`config.mk`:
```
export PLATFORM = asap7
export DESIGN_NAME = mac_result_accumulator
export DESIGN_NICKNAME = d
export VERILOG_FILES = /design/src/rtl/mac_acc_pkg.sv /design/src/rtl/mac_acc_out_fifo.sv /design/src/rtl/mac_result_accumulator.sv
export SDC_FILE = /design/constraint.sdc
export NUM_CORES = 1
export LEC_CHECK = 0
export ABC_AREA = 1
export BUFFER_PORTS_ARGS = -buffer_cell BUFx2_ASAP7_75t_R
export CAP_MARGIN = 20
export CELL_PAD_IN_SITES_DETAIL_PLACEMENT = 2
export CELL_PAD_IN_SITES_GLOBAL_PLACEMENT = 2
export CORE_ASPECT_RATIO = 1.25
export CORE_UTILIZATION = 46
export CORNER = TC
export CTS_BUF_LIST = BUFx16f_ASAP7_75t_R
export DETAILED_ROUTE_END_ITERATION = 8
export PLACE_DENSITY = 0.95
export SLEW_MARGIN = 20
export SYNTH_ARGS = -nofsm -noshare
export SYNTH_HDL_FRONTEND = slang
export SYNTH_SLANG_ARGS = --single-unit
```
`constraint.sdc`:
```
# times in ps, capacitances in fF
create_clock -name clock0 -period 930 [get_ports clock0]
set_clock_uncertainty 20 [all_clocks]
set_input_delay 186 -clock clock0 [delete_from_list [all_inputs] [get_ports clock0]]
set_output_delay 186 -clock clock0 [all_outputs]
set_load 1 [all_outputs]
```
`src/rtl/mac_acc_pkg.sv`:
```
// Shared widths, saturation limits, tag type and saturating adder for the
// MAC result accumulator.
package mac_acc_pkg;

  localparam int unsigned DEF_RESULT_WIDTH = 18;
  localparam int unsigned DEF_ACC_WIDTH    = 32;

  localparam logic [DEF_ACC_WIDTH-1:0] ACC_MAX = {1'b0, {(DEF_ACC_WIDTH-1){1'b1}}};
  localparam logic [DEF_ACC_WIDTH-1:0] ACC_MIN = {1'b1, {(DEF_ACC_WIDTH-1){1'b0}}};

  typedef struct packed {
    logic valid;
    logic last;
  } tag_t;

  typedef struct packed {
    logic [DEF_ACC_WIDTH-1:0] sum;
    logic                     sat;
  } sat_res_t;

  // Two's complement add clamped to [ACC_MIN, ACC_MAX]; sat flags a clamp.
  function automatic sat_res_t sat_add(input logic [DEF_ACC_WIDTH-1:0] a,
                                       input logic [DEF_ACC_WIDTH-1:0] b);
    logic [DEF_ACC_WIDTH:0] wide;
    sat_res_t               res;
    wide = {a[DEF_ACC_WIDTH-1], a} + {b[DEF_ACC_WIDTH-1], b};
    if (wide[DEF_ACC_WIDTH] != wide[DEF_ACC_WIDTH-1]) begin
      res.sat = 1'b1;
      res.sum = wide[DEF_ACC_WIDTH] ? ACC_MIN : ACC_MAX;
    end else begin
      res.sat = 1'b0;
      res.sum = wide[DEF_ACC_WIDTH-1:0];
    end
    return res;
  endfunction

endpackage

```
`src/rtl/mac_acc_out_fifo.sv`:
```
// Synchronous output FIFO holding completed dot-product sums; exposes its
// occupancy so the issue side can reserve slots ahead of time.
module mac_acc_out_fifo #(
  parameter int unsigned WIDTH = 32,
  parameter int unsigned DEPTH = 4
) (
  input  logic                         clk,
  input  logic                         rst_n,
  input  logic                         push_i,
  input  logic [WIDTH-1:0]             push_data_i,
  input  logic                         pop_i,
  output logic [WIDTH-1:0]             pop_data_o,
  output logic                         empty_o,
  output logic                         full_o,
  output logic [$clog2(DEPTH):0]       count_o
);

  localparam int unsigned AW = $clog2(DEPTH);
  localparam int unsigned CW = AW + 1;

  logic [WIDTH-1:0] mem_q [DEPTH];
  logic [AW-1:0]    wr_q, rd_q;
  logic [CW-1:0]    count_q;
  logic             do_push, do_pop;

  assign empty_o    = (count_q == '0);
  assign full_o     = (count_q == CW'(DEPTH));
  assign count_o    = count_q;
  assign pop_data_o = mem_q[rd_q];
  assign do_push    = push_i & ~full_o;
  assign do_pop     = pop_i & ~empty_o;

  always_ff @(posedge clk or negedge rst_n) begin
    if (!rst_n) begin
      for (int i = 0; i < int'(DEPTH); i++) mem_q[i] <= '0;
      wr_q    <= '0;
      rd_q    <= '0;
      count_q <= '0;
    end else begin
      if (do_push) begin
        mem_q[wr_q] <= push_data_i;
        wr_q        <= wr_q + AW'(1);
      end
      if (do_pop) rd_q <= rd_q + AW'(1);
      count_q <= count_q + CW'(do_push) - CW'(do_pop);
    end
  end

  // Credits are reserved at issue, so a push can never meet a full buffer.
  assert property (@(posedge clk) disable iff (!rst_n) !(push_i && full_o))
    else $error("mac_acc_out_fifo: push into full buffer");

endmodule

```
`src/rtl/mac_result_accumulator.sv`:
```
// Realigns issue tags with the MAC result latency, accumulates saturating
// dot-product sums and buffers them behind a credit-checked issue port.
module mac_result_accumulator
  import mac_acc_pkg::*;
#(
  parameter int unsigned MAC_LATENCY  = 2,
  parameter int unsigned RESULT_WIDTH = DEF_RESULT_WIDTH,
  parameter int unsigned ACC_WIDTH    = DEF_ACC_WIDTH,
  parameter int unsigned BUF_DEPTH    = 4
) (
  input  logic                    clock0,
  input  logic                    resetn,
  input  logic                    issue_valid,
  input  logic                    issue_last,
  output logic                    issue_ready,
  input  logic [RESULT_WIDTH-1:0] mac_result,
  output logic [ACC_WIDTH-1:0]    out_data,
  output logic                    out_valid,
  input  logic                    out_ready,
  output logic                    overflow
);

  localparam int unsigned CW = $clog2(BUF_DEPTH) + 1;
  localparam int unsigned PW = $clog2(MAC_LATENCY + 1);

  tag_t                 tag_q [MAC_LATENCY];
  tag_t                 res_tag;
  logic                 issue_fire;
  logic [ACC_WIDTH-1:0] acc_q, acc_d;
  logic [ACC_WIDTH-1:0] mac_ext;
  logic                 ovf_q, ovf_d;
  logic [PW-1:0]        pend_q, pend_d;
  logic                 ready_q, ready_d;
  logic                 push, pop, buf_empty, buf_full;
  logic [ACC_WIDTH-1:0] push_data;
  logic [CW-1:0]        buf_count, count_nxt;
  sat_res_t             add;

  assign res_tag     = tag_q[MAC_LATENCY-1];
  assign issue_fire  = issue_valid & ready_q;
  assign issue_ready = ready_q;
  assign overflow    = ovf_q;
  assign out_valid   = ~buf_empty;
  assign pop         = out_valid & out_ready;
  assign mac_ext     = {{(ACC_WIDTH-RESULT_WIDTH){mac_result[RESULT_WIDTH-1]}}, mac_result};

  always_comb begin
    acc_d     = acc_q;
    ovf_d     = ovf_q;
    push      = 1'b0;
    add       = sat_add(acc_q, mac_ext);
    push_data = add.sum;
    if (res_tag.valid) begin
      ovf_d = ovf_q | add.sat;
      if (res_tag.last) begin
        push  = 1'b1;
        acc_d = '0;
      end else begin
        acc_d = add.sum;
      end
    end
    pend_d    = pend_q + PW'(issue_fire & issue_last) - PW'(res_tag.valid & res_tag.last);
    count_nxt = buf_count + CW'(push) - CW'(pop);
    // Registered credit check: reflects the occupancy that will exist next cycle.
    ready_d   = (32'(count_nxt) + 32'(pend_d)) < BUF_DEPTH;
  end

  always_ff @(posedge clock0 or negedge resetn) begin
    if (!resetn) begin
      for (int i = 0; i < int'(MAC_LATENCY); i++) tag_q[i] <= '0;
      acc_q   <= '0;
      ovf_q   <= 1'b0;
      pend_q  <= '0;
      ready_q <= 1'b1;
    end else begin
      tag_q[0].valid <= issue_fire;
      tag_q[0].last  <= issue_fire & issue_last;
      for (int i = 1; i < int'(MAC_LATENCY); i++) tag_q[i] <= tag_q[i-1];
      acc_q   <= acc_d;
      ovf_q   <= ovf_d;
      pend_q  <= pend_d;
      ready_q <= ready_d;
    end
  end

  mac_acc_out_fifo #(
    .WIDTH (ACC_WIDTH),
    .DEPTH (BUF_DEPTH)
  ) u_out_fifo (
    .clk         (clock0),
    .rst_n       (resetn),
    .push_i      (push),
    .push_data_i (push_data),
    .pop_i       (pop),
    .pop_data_o  (out_data),
    .empty_o     (buf_empty),
    .full_o      (buf_full),
    .count_o     (buf_count)
  );

endmodule

```
# [After elaboration in Yosys (flattened, before gate mapping)]
# Cells that the tools add are included.
[word_totals] ff_bits=175 inputBits=23 out_inout_bits=35 word_cells=56
[classes] addsub=10 n_lt_le_gt_ge=4 eq_ne=2 n_mux=11 bitwise=12 n_reduce_logical=2
[ops] operator="$mux 32" n=5
[ops] operator="$bwmux 128" n=1
[ops] operator="$bmux 32 s2" n=1
[ops] operator="$demux 32 s2" n=1
[ops] operator="$add 32x18->33" n=1
[ops] operator="$mux 33" n=1
[ops] operator="$and 1x1->1" n=7
[ops] operator="$add 3x1->3" n=2
[ops] operator="$ge 3x3->1 const B" n=2
[ops] operator="$not 2->3" n=2
[ops] operator="$sub 3x1->3" n=2
[ops] operator="$add 2x1->2 const B" n=2
[ops] operator="$add 3x2->4" n=1
[ops] operator="$lt 4x3->1 const B" n=1
[ops] operator="$eq 3x3->1 const B" n=1
[ops] operator="$logic_not 3->1" n=1
[ops] operator="$lt 3x1->1 const B" n=1
[ops] operator="$add 2x1->2" n=1
[ops] operator="$mux 1" n=2
[ops] operator="$not 1->1" n=2
[ops] operator="$sub 2x1->2" n=1
[ops] operator="$logic_and 1x1->1" n=1
[ops] operator="$ne 1x1->1" n=1
[ops] operator="$or 1x1->1" n=1

# [Longest topological paths before layout]
# Gate-level depths: netlist of run 1.
[logic_depth] ltp_word=6 ltp_mapped=18 mapped_depth_nobuf=18

# [By module]
# Synthesis of run 1 repeated with hierarchy kept, for this count alone.
[unflattened] cells_unflattened=1212 area_unflattened_um2=168.341
[by_module_without_submodules] module="mac_acc_out_fifo" n_inst=1 cells_each=634 area_per_inst_um2=99.873 seq_area_each_um2=51.176
[by_module_without_submodules] module="mac_result_accumulator" n_inst=1 cells_each=578 area_per_inst_um2=68.468 seq_area_each_um2=15.163

# [Worst setup path before layout of run 1]
# Ideal clock, no wire load.
[synth_path] path_kind="input-to-reg" start="input port mac_result[17]" end="register acc_q[28]" setup_ps=28.3 arrival_time_ps=639.9 required_time_ps=881.7 path_slack_ps=241.7 cell_stages=18 n_path_buf=2 path_cell_list="BUFx6f -> BUFx12f -> XOR2x1 -> NOR2x1 -> AOI21x1 -> INVx1 -> AO21x1 -> OAI21x1 -> NAND2x1 -> NAND2x1 -> AND3x1 -> FAx1 -> AND2x2 -> NOR2x1 -> INVx1 -> AOI21x1 -> AOI21x1 -> OAI21x1"
[synth_between] elab_chain_len=4 word_cells_on_any_way=5 classes_between="add/sub: 1; eq/ne: 1; mux: 3"
[synth_lines] item="start: declaration" line_no="mac_result_accumulator.sv:16" text="input logic [RESULT_WIDTH-1:0] mac_result,"
[synth_lines] item="$add 32x18->33 *" line_no="mac_acc_pkg.sv:26" text="wide = {a[DEF_ACC_WIDTH-1], a} + {b[DEF_ACC_WIDTH-1], b};"
[synth_lines] item="$mux 32 / $ne 1x1->1 (equally long branches)" line_no="mac_acc_pkg.sv:29, mac_acc_pkg.sv:27"
[synth_lines] item="$mux 33 *" line_no="mac_acc_pkg.sv:27" text="if (wide[DEF_ACC_WIDTH] != wide[DEF_ACC_WIDTH-1]) begin"
[synth_lines] item="$mux 32 *" line_no="mac_result_accumulator.sv:55" text="if (res_tag.last) begin"
[synth_lines] item="end signal: assignment" line_no="mac_result_accumulator.sv:71" text="acc_q <= '0;"
[synth_lines] item="end signal: assignment" line_no="mac_result_accumulator.sv:79" text="acc_q <= acc_d;"
[synth_lines] item="end: declaration" line_no="mac_result_accumulator.sv:29" text="logic [ACC_WIDTH-1:0] acc_q, acc_d;"
# Every way passes the cells marked *; elsewhere a longest branch is shown, timed or not.
# A chain may end at the register's enable or synchronous reset.

# [Worst setup path after layout of run 1]
[layout_path] start="input port mac_result[17]" end="register u_out_fifo.mem_q[122] (netlist bit)"
[layout_between] elab_chain_len=4 word_cells_on_any_way=5 classes_between="add/sub: 1; eq/ne: 1; mux: 3"
[layout_lines] item="$add 32x18->33 *" line_no="mac_acc_pkg.sv:26"
[layout_lines] item="$mux 32 / $ne 1x1->1 (equally long branches)" line_no="mac_acc_pkg.sv:29, mac_acc_pkg.sv:27"
[layout_lines] item="$mux 33 *" line_no="mac_acc_pkg.sv:27"
[layout_lines] item="$bwmux 128 *" line_no="mac_acc_out_fifo.sv:41" text="mem_q[wr_q] <= push_data_i;"
[layout_lines] item="end signal: indexed assignment" line_no="mac_acc_out_fifo.sv:41"
[layout_lines] item="end: declaration" line_no="mac_acc_out_fifo.sv:21" text="logic [WIDTH-1:0] mem_q [DEPTH];"
# Marked as above.

==> run summary, run 1 <==
Total of max-cap violations - 0
Sequential cell area fraction in the yosys report - 0.4094
Fraction of post-synthesis cell area in the top cell type by area - 0.4094
Pre-CTS worst setup slack - 121.5 ps
Boundary Pins - 58
Net count reported at finish - 1402
Largest cells by area after synthesis - DFFASRHQNx1 41%, AO21x1 12%, AOI21x1 8.6%
Top cells by count, synth - 225 x AO21x1, 175 x DFFASRHQNx1, 120 x AOI21x1, 106 x NOR2x1, 92 x INVx1
PnR worst setup slack - 142.4 ps
Number of slew-limit violations in the final report - 0
Number of placement rows - 77
Synth-to-layout area growth - 13.59%
Wire length of the first global-routing pass - 6830 µm
Overall fraction of global-route tracks in use - 0.1287
Data required time at the worst endpoint - 939 ps
Time the worst path needs with I/O delays and setup - 787.6 ps
Count of antenna-violating nets left after detailed routing - 0
CP Capture Type - register
Kind of launch point of the worst setup path - input port
Number of hold-slack violations in the final timing report - 0
Top fanout value on the critical path - 18
Count of hold-fix buffers inserted at cts - 0
Leak - 130.2 nW
Most used flip-flop cell after synthesis - DFFASRHQNx1
Final number of setup-violating endpoints - 0
Clock tree from TritonCTS - done
Data arrival at the endpoint of the critical path - 797 ps
Number of DRC violations after detailed-routing iteration 0 - 248
Clock latency at the later pin of the worst-skew pair - 64 ps
Share of cells above drive strength 1 - 0.2241
Peak supply drop - 0.002854 V
Max Clk Rate - 1270 MHz
Via total after detailed routing - 11660
Remaining Overflow, GRT - 0
Number of clock buffers inserted by TritonCTS - 17
Actual transition at the worst max-transition pin - 241.7 ps
Total negative setup slack - 0 ps
Synth Instances - 1174
Headroom to the max-slew limit - 0.2448
Via density per instance - 7.562
Final clock period utilization by the worst path - 0.8469
Gp weighted congestion - 0.5804
Worst hold path type - register to register
Final WL - 4540 µm
Power density over cell area - 8189 nW/µm²
M3 WL - 2625 µm
CTS root buffer - BUFx16f
Category of the critical setup timing path - input port to register
Remaining routing DRC violations - 0
CTS H-tree lvls - 4
Wire length on M2 - 1520 µm
Router iterations before antenna repair - 4
Maximum number of pins on one net before global-route repair - 121
Post-Syn Area per Cell - 0.1380 µm²
Final cell count without fillers - 1542
Leading cell type by number of instances after synthesis - AO21x1
Post-synthesis register bit count - 175
Maximum clock path buffer count - 2
Vertical die dimension - 22.98 µm
FFs w/ async S/R, synth - 1.000
Unrepaired setup endpoints after global routing - no
Starting density of the core - 0.4656
Number of global-route vias before repair - 11411
Count of clock tree sinks - 175
Number of distinct library cells after synthesis - 36
Routed wire length per instance - 2.944 µm
Area of the die - 431.8 µm²
Count of instances resized after the clock tree is built - 0
Number of warnings printed during yosys synthesis - 1
Detailed Place HPWL - 2841 µm
Placed cell count - 1506
Die X-Extent - 18.79 µm
N_diodes - 0
Area leader, netlist - DFFASRHQNx1
Number of port buffers - 57
Mapped Area - 162.0 µm²
Clock-pin transition on the worst setup and hold timing paths - 15 ps
Post-CTS Setup Bufs - 0
Outcome - finished clean
Area of the core region - 348.0 µm²
M4 routed WL - 311 µm
## flip-flops by register name, summed over array words and instances, names as in the netlist
signal              cells
u_out_fifo.rd_q         2
tag_q                   2
overflow                1
res_tag                 2
pend_q                  2
u_out_fifo.mem_q      128
acc_q                  32
issue_ready             1
u_out_fifo.wr_q         2
u_out_fifo.count_o      3
## final cells by class
| class | count | area (µm²) |
|---|---|---|
| tie cells | 175 | 7.655 |
| multi-input cells | 836 | 86.33 |
| flip-flops and latches | 175 | 66.34 |
| fillers | 2219 | 164.0 |
| well taps | 154 | 4.491 |
| repair buffers | 71 | 6.590 |
| clock inverters | 15 | 2.756 |
| clock buffers | 17 | 5.453 |
| inverters | 99 | 4.447 |
## worst max-delay path: stages
cell     delay [ps]
BUFx2            54
XNOR2x2          60
NAND2x1          28
NOR2x1           23
NAND2x1          19
AOI21x1          18
OAI21x1          24
NAND2x1          19
NAND2x1          16
AND3x1           30
FAx1             66
NOR2x1           66
NOR2x1           59
INVx1            40
AOI21x1          26
AOI21x1          28
AOI21x1          20
## path summary, 6_finish.rpt
kind                                         end  cells past startpoint  slack [ps]           start
min in group asynchronous   u_out_fifo.mem_q[66]                      1         100          resetn
min reg2reg                           res_tag[1]                      1          24        tag_q[3]
max reg2reg                u_out_fifo.mem_q[122]                     17         248       acc_q[11]
max                        u_out_fifo.mem_q[122]                     17         142  mac_result[17]
max in group asynchronous            issue_ready                      3         601          resetn
min                                   res_tag[1]                      1          24        tag_q[3]
## power by group
group	internal (W)	switching, W	leakage (nW)
clock	0.000135	0.000109	10.6
combinational	0.000364	0.000533	88.2
sequential	0.000300	0.0000665	31.4
## placed cells by master (no fill, tap or decap), drive strengths merged
master	n
XNOR2	23
NAND2	88
OR2	16
AOI211	1
CKINVDC	6
OAI21	55
AND4	1
OR3	7
AOI221	1
DFFASRHQN	175
FA	4
OAI22	7
BUF	88
XOR2	49
AOI21	120
AO22	12
AO21	225
AOI22	2
AND3	6
TIEHI	175
OA21	15
AND2	90
NAND3	4
OA211	1
NOR2	109
INV	108
## metal layers
metal | part of all wire | global-route usage
M2 | 0.33 | 0.2700
M3 | 0.58 | 0.3056
M4 | 0.069 | 0.01672
M7 | 0 | 0
M5 | 0.018 | 0.02593
M6 | 0 | 0
## cells by family after synthesis
kind of cell	after synthesis	share of synthesized area
compound gates	439	0.2778
xor+xnor	72	0.07144
fa+ha+maj	4	0.005039
buf+inv	162	0.05759
flops	175	0.4094
other cells	1	0.0002699
simple gates	321	0.1785
## stage by stage
| step | total power, W | instance area [µm²] | util | hold slack (ps) |
|---|---|---|---|---|
| after CTS | 0.001499 | 182.7 | 0.5250 | 22.97 |
| after floorplan | 0.001084 | 169.7 | - | 26.63 |
| after detailed placement | 0.001239 | 174.5 | 0.5014 | 28.31 |
| after global routing | 0.001554 | 184.1 | 0.5289 | 25.08 |
| after global placement | 0.001221 | 174.2 | 0.5006 | 27.00 |
| final | 0.001507 | 184.1 | 0.5289 | 23.99 |
Note: power is estimated with default switching activity, not from simulation.
==> run 2, diff against run 1 <==
- CORE_UTILIZATION: 46 -> 43
- PLACE_DENSITY: 0.95 -> 0.91
- clock period: 930 -> 725 ps (I/O delays scaled with it)
==> run 2 against run 1 <==
Final area decreased by 0.75%. First-iteration DRC count down 14%. Sequential share of layout area is 0.27 points higher. Global-route usage down 1.5 points. Sequential power is 27% higher. Setup slack got worse by 71 ps. Largest power group unchanged. Register-to-register slack lost 150 ps. Die area rose by 6.3%. Clock-buffer cell count is the same. Clock power is 25% higher. Routed wire length is 8.5% lower. Critical path depth fell by 2.
==> run summary, run 2 (synthesis gave the netlist of run 1 again) <==
Via density per instance - 7.255 (was 7.562)
Largest incremental delay on the critical path - 76 ps (was 66 ps)
Number of global-route vias before repair - 11321 (was 11411)
Number of hold-slack violations in the final timing report - 0 (unchanged)
Total net switching power - 0.0008815 W (was 0.0007084 W)
CTS H-tree lvls - 4 (unchanged)
Clock power share - 0.161 (was 0.162)
Vertical die dimension - 23.70 µm (was 22.98 µm)
Die X-Extent - 19.36 µm (was 18.79 µm)
Worst Reg-to-Reg Cells - 15 (was 17)
Critical register-to-register path startpoint - acc_q[12] (was acc_q[11])
Commonest cells after routing, fill and taps aside - 225 x AO21x1, 175 x DFFASRHQNx1, 175 x TIEHIx1, 120 x AOI21x1, 106 x NOR2x1 (unchanged)
Remaining Overflow, GRT - 0 (unchanged)
CP Capture Type - register (unchanged)
CTS root buffer - BUFx16f (unchanged)
Number of cells on the worst hold path - 1 (unchanged)
Number of slew-limit violations in the final report - 0 (unchanged)
M3 WL - 2380 µm (was 2625 µm)
R2r setup slk - 99 ps (was 248 ps)
Router iterations before antenna repair - 4 (unchanged)
N_diodes - 0 (unchanged)
Number of clock buffers inserted by TritonCTS - 17 (unchanged)
Post-layout instance area - 182.7 µm² (was 184.1 µm²)
Maximum clock path buffer count - 2 (unchanged)
Critical path's slowest cell - INVx1 (was FAx1)
Worst hold path type - register to register (unchanged)
Peak supply drop - 0.003432 V (was 0.002854 V)
Synth-to-layout area growth - 12.73% (was 13.59%)
Power share of the combinational group - 0.595 (about the same)
Final number of setup-violating endpoints - 0 (unchanged)
Headroom to the max-slew limit - 0.3864 (was 0.2448)
Total of max-cap violations - 0 (unchanged)
Largest register by flop count - u_out_fifo.mem_q (unchanged)
Max reg flops - 128 (unchanged)
Wire length of the first global-routing pass - 6429 µm (was 6830 µm)
Category of the critical setup timing path - input port to register (unchanged)
Count of antenna-violating nets left after detailed routing - 0 (unchanged)
Boundary Pins - 58 (unchanged)
Count of clock tree sinks - 175 (unchanged)
Area of the core region - 374.4 µm² (was 348.0 µm²)
Number of placement rows - 80 (was 77)
Number of DRC violations after detailed-routing iteration 0 - 214 (was 248)
Cell seen most often among critical-path stages - NAND2x1
Max Clk Rate - 1531 MHz
Number of port buffers - 57 (unchanged)
Detailed Place HPWL - 2931 µm (was 2841 µm)
Design internal power - 0.001022 W (was 0.0007987 W)
Net count reported at finish - 1408 (was 1402)
Count of hold-fix buffers inserted at cts - 0 (unchanged)
Clock tree from TritonCTS - done (unchanged)
Critical R2R Capture - u_out_fifo.mem_q[53] (was u_out_fifo.mem_q[122])
Maximum number of pins on one net before global-route repair - 65 (was 121)
Total negative setup slack - 0 ps (unchanged)
Start point of the worst hold path - tag_q[3] (unchanged)
Routed wire length per instance - 2.673 µm (was 2.944 µm)
Data arrival at the endpoint of the critical path - 665 ps (was 797 ps)
Sequential group share of total power - 0.244 (was 0.243)
Final WL - 4154 µm (was 4540 µm)
Post-CTS Setup Bufs - 0 (unchanged)
Top fanout value on the critical path - 12 (was 18)
Data required time at the worst endpoint - 737 ps (was 939 ps)
Clock-pin transition on the worst setup and hold timing paths - 13 ps (was 15 ps)
Post-DP Area - 175.4 µm² (was 174.5 µm²)
Starting density of the core - 0.4328 (was 0.4656)
Outcome - finished clean (unchanged)
Leak - 128.6 nW (was 130.2 nW)
Power density over cell area - 10420 nW/µm² (was 8189 nW/µm²)
M4 routed WL - 262 µm (was 311 µm)
Count of instances resized after the clock tree is built - 0 (unchanged)
Gp weighted congestion - 0.5834 (was 0.5804)
Leading cell type in the layout, fill and taps excluded - AO21x1 (unchanged)
Switch share - 0.4632 (was 0.4700)
Via total after detailed routing - 11275 (was 11660)
Kind of launch point of the worst setup path - input port (unchanged)
Share of cells above drive strength 1 - 0.2274 (was 0.2241)
Final clock period utilization by the worst path - 0.9011
Remaining routing DRC violations - 0 (unchanged)
Overall fraction of global-route tracks in use - 0.1134 (was 0.1287)
Time the worst path needs with I/O delays and setup - 653.3 ps
Area of the die - 458.9 µm² (was 431.8 µm²)
Unrepaired setup endpoints after global routing - no (unchanged)
Hold path endpoint - res_tag[1] (unchanged)
Critical path cell sequence - BUFx2 > XNOR2x2 > NAND2x1 > NOR2x1 > NAND2x1 > AOI21x1 > OAI21x1 > NAND2x1 > NAND2x1 > AND3x1 > FAx1 > NOR2x1 > INVx1 > AOI21x1 > AOI21x1 (was BUFx2 > XNOR2x2 > NAND2x1 > NOR2x1 > NAND2x1 > AOI21x1 > OAI21x1 > NAND2x1 > NAND2x1 > AND3x1 > FAx1 > NOR2x1 > NOR2x1 > INVx1 > AOI21x1 > AOI21x1 > AOI21x1)
Actual transition at the worst max-transition pin - 196.4 ps (was 241.7 ps)
Clock latency at the later pin of the worst-skew pair - 63 ps (was 64 ps)
Wire length on M2 - 1443 µm (was 1520 µm)
## run 2: worst max-delay path: cells and delay by family
| family | cells | cell delay (ps) |
|---|---|---|
| AND/OR/NAND/NOR | 7 | 177 |
| AO/OA/AOI/OAI | 4 | 119 |
| adder cells (fa/ha/maj) | 1 | 59 |
| XOR/XNOR | 1 | 51 |
| buffers and inverters | 2 | 108 |
## run 2: worst max path at each step
stage	startpoint	end	slack (ps)
6_report	mac_result[17]	u_out_fifo.mem_q[53]	72
2_1_floorplan	mac_result[17]	acc_q[28]	78
5_1_grt	mac_result[17]	u_out_fifo.mem_q[53]	56
3_5_place_dp	mac_result[17]	u_out_fifo.mem_q[53]	22
4_1_cts	mac_result[17]	u_out_fifo.mem_q[53]	82
3_3_place_gp	mac_result[17]	acc_q[21]	28
## run 2: cell type report
class / count / area [µm²]
well taps: 160 / 4.666
clock buffers: 17 / 5.453
repair buffers: 77 / 5.949
tie cells: 175 / 7.655
clock inverters: 15 / 1.837
fillers: 2410 / 191.7
multi-input cells: 836 / 86.33
inverters: 99 / 4.447
flip-flops and latches: 175 / 66.34
## run 2: metrics by stage
step / utilization / total power (W) / worst slack [ps] / hold WS (ps) / cells
floorplan: - / 0.001391 / 77.75 / 26.63 / 1348
global placement: 0.4684 / 0.001583 / 28.50 / 26.75 / 1522
detailed placement: 0.4684 / 0.001601 / 22.04 / 27.78 / 1522
CTS: 0.4879 / 0.001913 / 82.48 / 27.44 / 1554
global route: 0.4879 / 0.001973 / 56.44 / 27.50 / 1554
finish: 0.4879 / 0.001903 / 71.72 / 27.87 / 1554
## run 2: power groups by stage
stage | clock (W) | combinational (W) | sequential (W)
3_5_place_dp | 0 | 0.00113 | 0.000470
5_1_grt | 0.000317 | 0.00118 | 0.000472
2_1_floorplan | 0 | 0.000941 | 0.000450
4_1_cts | 0.000307 | 0.00114 | 0.000466
3_3_place_gp | 0 | 0.00112 | 0.000467
6_report | 0.000306 | 0.00113 | 0.000465
## run 2: layer usage
layer / up-vias / part of all wire / global-route usage
M7: - / 0 / 0
M6: 0 / 0 / 0
M5: 0 / 0.016 / 0.01979
M4: 44 / 0.063 / 0.02190
M3: 480 / 0.57 / 0.2701
M2: 6670 / 0.35 / 0.2332
M1: 4081 / - / -
==> run 3, diff against run 2 <==
- CORE_ASPECT_RATIO: 1.25 -> 1.75
- SYNTH_HIERARCHICAL: unset -> 1
- SYNTH_MINIMUM_KEEP_SIZE: unset -> 0
==> run 3 against run 2 <==
Critical path depth up 3. Sequential share of layout area down 1.4 points. Setup slack better by 18 ps. Register-to-register slack better by 35 ps. Highest routed layer unchanged. Largest cell class unchanged. Critical endpoint is now u_out_fifo/mem_q[86]. Global-route usage down 0.74 points. Critical path type unchanged. Via count up 0.82%. First-iteration DRC count down 14%. Sequential power up 6.5%.
==> run summary, run 3 <==
Clock tree from TritonCTS - done (unchanged)
Unrepaired setup endpoints after global routing - no (unchanged)
Category of the critical setup timing path - input port to register (unchanged)
Synth Instances - 1211 (was 1174)
Number of port buffers - 57 (unchanged)
Mapped Area - 168.3 µm² (was 162.0 µm²)
Number of hold-slack violations in the final timing report - 0 (unchanged)
Number of placement rows - 96 (was 80)
Overall fraction of global-route tracks in use - 0.1061 (was 0.1134)
Count of clock tree sinks - 175 (unchanged)
CP Capture Type - register (unchanged)
Detailed Place HPWL - 3037 µm (was 2931 µm)
Number of DRC violations after detailed-routing iteration 0 - 185 (was 214)
Maximum number of pins on one net before global-route repair - 92 (was 65)
Final number of setup-violating endpoints - 0 (unchanged)
Remaining Overflow, GRT - 0 (unchanged)
Clock latency at the later pin of the worst-skew pair - 66 ps (was 63 ps)
Area of the core region - 386.3 µm² (was 374.4 µm²)
N_diodes - 0 (unchanged)
Number of warnings printed during yosys synthesis - 33 (was 1)
Post-CTS Setup Bufs - 0 (unchanged)
Outcome - finished clean (unchanged)
CTS root buffer - BUFx16f (unchanged)
Largest register by flop count - u_out_fifo/mem_q (was u_out_fifo.mem_q)
Routed wire length per instance - 2.523 µm (was 2.673 µm)
Via density per instance - 6.974 (was 7.255)
Starting density of the core - 0.4355 (was 0.4328)
Commonest cells after routing, fill and taps aside - 218 x NAND2x1, 180 x OAI21x1, 175 x DFFASRHQNx1, 175 x TIEHIx1, 161 x AO21x1 (was 225 x AO21x1, 175 x DFFASRHQNx1, 175 x TIEHIx1, 120 x AOI21x1, 106 x NOR2x1)
Share of cells above drive strength 1 - 0.1808 (was 0.2274)
Register Area - 66.34 µm² (unchanged)
Data required time at the worst endpoint - 737 ps (about the same)
Number of global-route vias before repair - 11384 (was 11321)
Net count reported at finish - 1451 (was 1408)
Leak - 135.4 nW (was 128.6 nW)
Final clock period utilization by the worst path - 0.8757 (was 0.9011)
Post-Syn Area per Cell - 0.1389 µm² (was 0.1380 µm²)
Finished Core Util - 0.4914 (was 0.4879)
Via total after detailed routing - 11368 (was 11275)
Number of clock buffers inserted by TritonCTS - 17 (unchanged)
Headroom to the max-slew limit - 0.2538 (was 0.3864)
Synth-to-layout area growth - 12.83% (was 12.73%)
Remaining routing DRC violations - 0 (unchanged)
Pre-CTS worst setup slack - 34.96 ps (was 22.04 ps)
Vertical die dimension - 28.17 µm (was 23.70 µm)
Count of antenna-violating nets left after detailed routing - 0 (unchanged)
Kind of launch point of the worst setup path - input port (unchanged)
PnR worst setup slack - 90.09 ps (was 71.72 ps)
CTS H-tree lvls - 4 (unchanged)
Multi-input gate area in the final layout - 89.84 µm² (was 86.33 µm²)
Leading cell type in the layout, fill and taps excluded - NAND2x1 (was AO21x1)
Number of slew-limit violations in the final report - 0 (unchanged)
Power density over cell area - 10340 nW/µm² (was 10420 nW/µm²)
Die X-Extent - 16.95 µm (was 19.36 µm)
Max Clk Rate - 1575 MHz (was 1531 MHz)
Count of hold-fix buffers inserted at cts - 0 (unchanged)
Worst hold path type - register to register (unchanged)
Final WL - 4113 µm (was 4154 µm)
Clock-pin transition on the worst setup and hold timing paths - 15 ps (was 13 ps)
Count of instances resized after the clock tree is built - 0 (unchanged)
Top fanout value on the critical path - 9 (was 12)
Router iterations before antenna repair - 4 (unchanged)
Peak supply drop - 0.002930 V (was 0.003432 V)
Layout filler cell count - 2504 (was 2410)
Gp weighted congestion - 0.5755 (was 0.5834)
Total negative setup slack - 0 ps (unchanged)
Wire length of the first global-routing pass - 6299 µm (was 6429 µm)
Actual transition at the worst max-transition pin - 238.8 ps (was 196.4 ps)
Total of max-cap violations - 0 (unchanged)
Maximum clock path buffer count - 2 (unchanged)
R2r setup slk - 134 ps (was 99 ps)
Boundary Pins - 58 (unchanged)
Area of the die - 477.5 µm² (was 458.9 µm²)
Data arrival at the endpoint of the critical path - 647 ps (was 665 ps)
Time the worst path needs with I/O delays and setup - 634.9 ps (was 653.3 ps)
Max reg flops - 128 (unchanged)
run 3: worst paths after layout:
path,startpoint,to,cells after the start
setup / recovery,mac_result[17],u_out_fifo/mem_q[86],18
hold / removal,tag_q[3],res_tag[1],1
setup reg to reg,acc_q[3],u_out_fifo/mem_q[86],18
hold reg to reg,tag_q[3],res_tag[1],1
max in group asynchronous,resetn,u_out_fifo/mem_q[10],2
min in group asynchronous,resetn,acc_q[24],1
run 3: power breakdown:
part	switching, W	internal, W
logic	0.000714	0.000449
clock network	0.000134	0.000171
registers	0.0000835	0.000412
total	0.000931	0.00103
run 3: routing by layer:
metal	vias to the layer above	routed length, µm	share of wire	track usage
M1	4186	-	-	-
M2	6709	1357	0.33	0.2071
M3	413	2454	0.60	0.2582
M4	60	220	0.053	0.01949
M5	0	81	0.020	0.02195
M6	0	0	0	0
M7	-	0	0	0
run 3: layout make-up:
class                   count  share of cell area
multi-input cells         852              0.4732
flip-flops and latches    175              0.3494
tie cells                 175             0.04032
repair buffers             82             0.03794
well taps                 192             0.02949
inverters                 122             0.02918
clock buffers              17             0.02872
clock inverters            15             0.01167
run 3: metrics by stage:
step	instance area, µm²	total power [W]	hold slack, ps	cells
6_report	189.8	0.001963	29.85	1630
5_1_grt	189.8	0.002033	30.17	1630
4_1_cts	189.3	0.001960	29.44	1628
2_1_floorplan	175.8	0.001444	26.63	1384
3_3_place_gp	181.6	0.001625	27.77	1596
3_5_place_dp	181.6	0.001650	29.89	1596
run 3: critical path, stage by stage:
cell and delay (ps):
BUFx2 31, BUFx3 37, XOR2x2 37, NOR2x1 27, AND2x2 29, AND3x1 30, AOI21x1 16, OA211x2 36
FAx1 67, AND2x2 37, INVx1 15, NAND2x1 15, BUFx3 29, AOI21x1 17, AOI21x1 14, INVx1 28
NAND2x1 17, OAI21x1 13
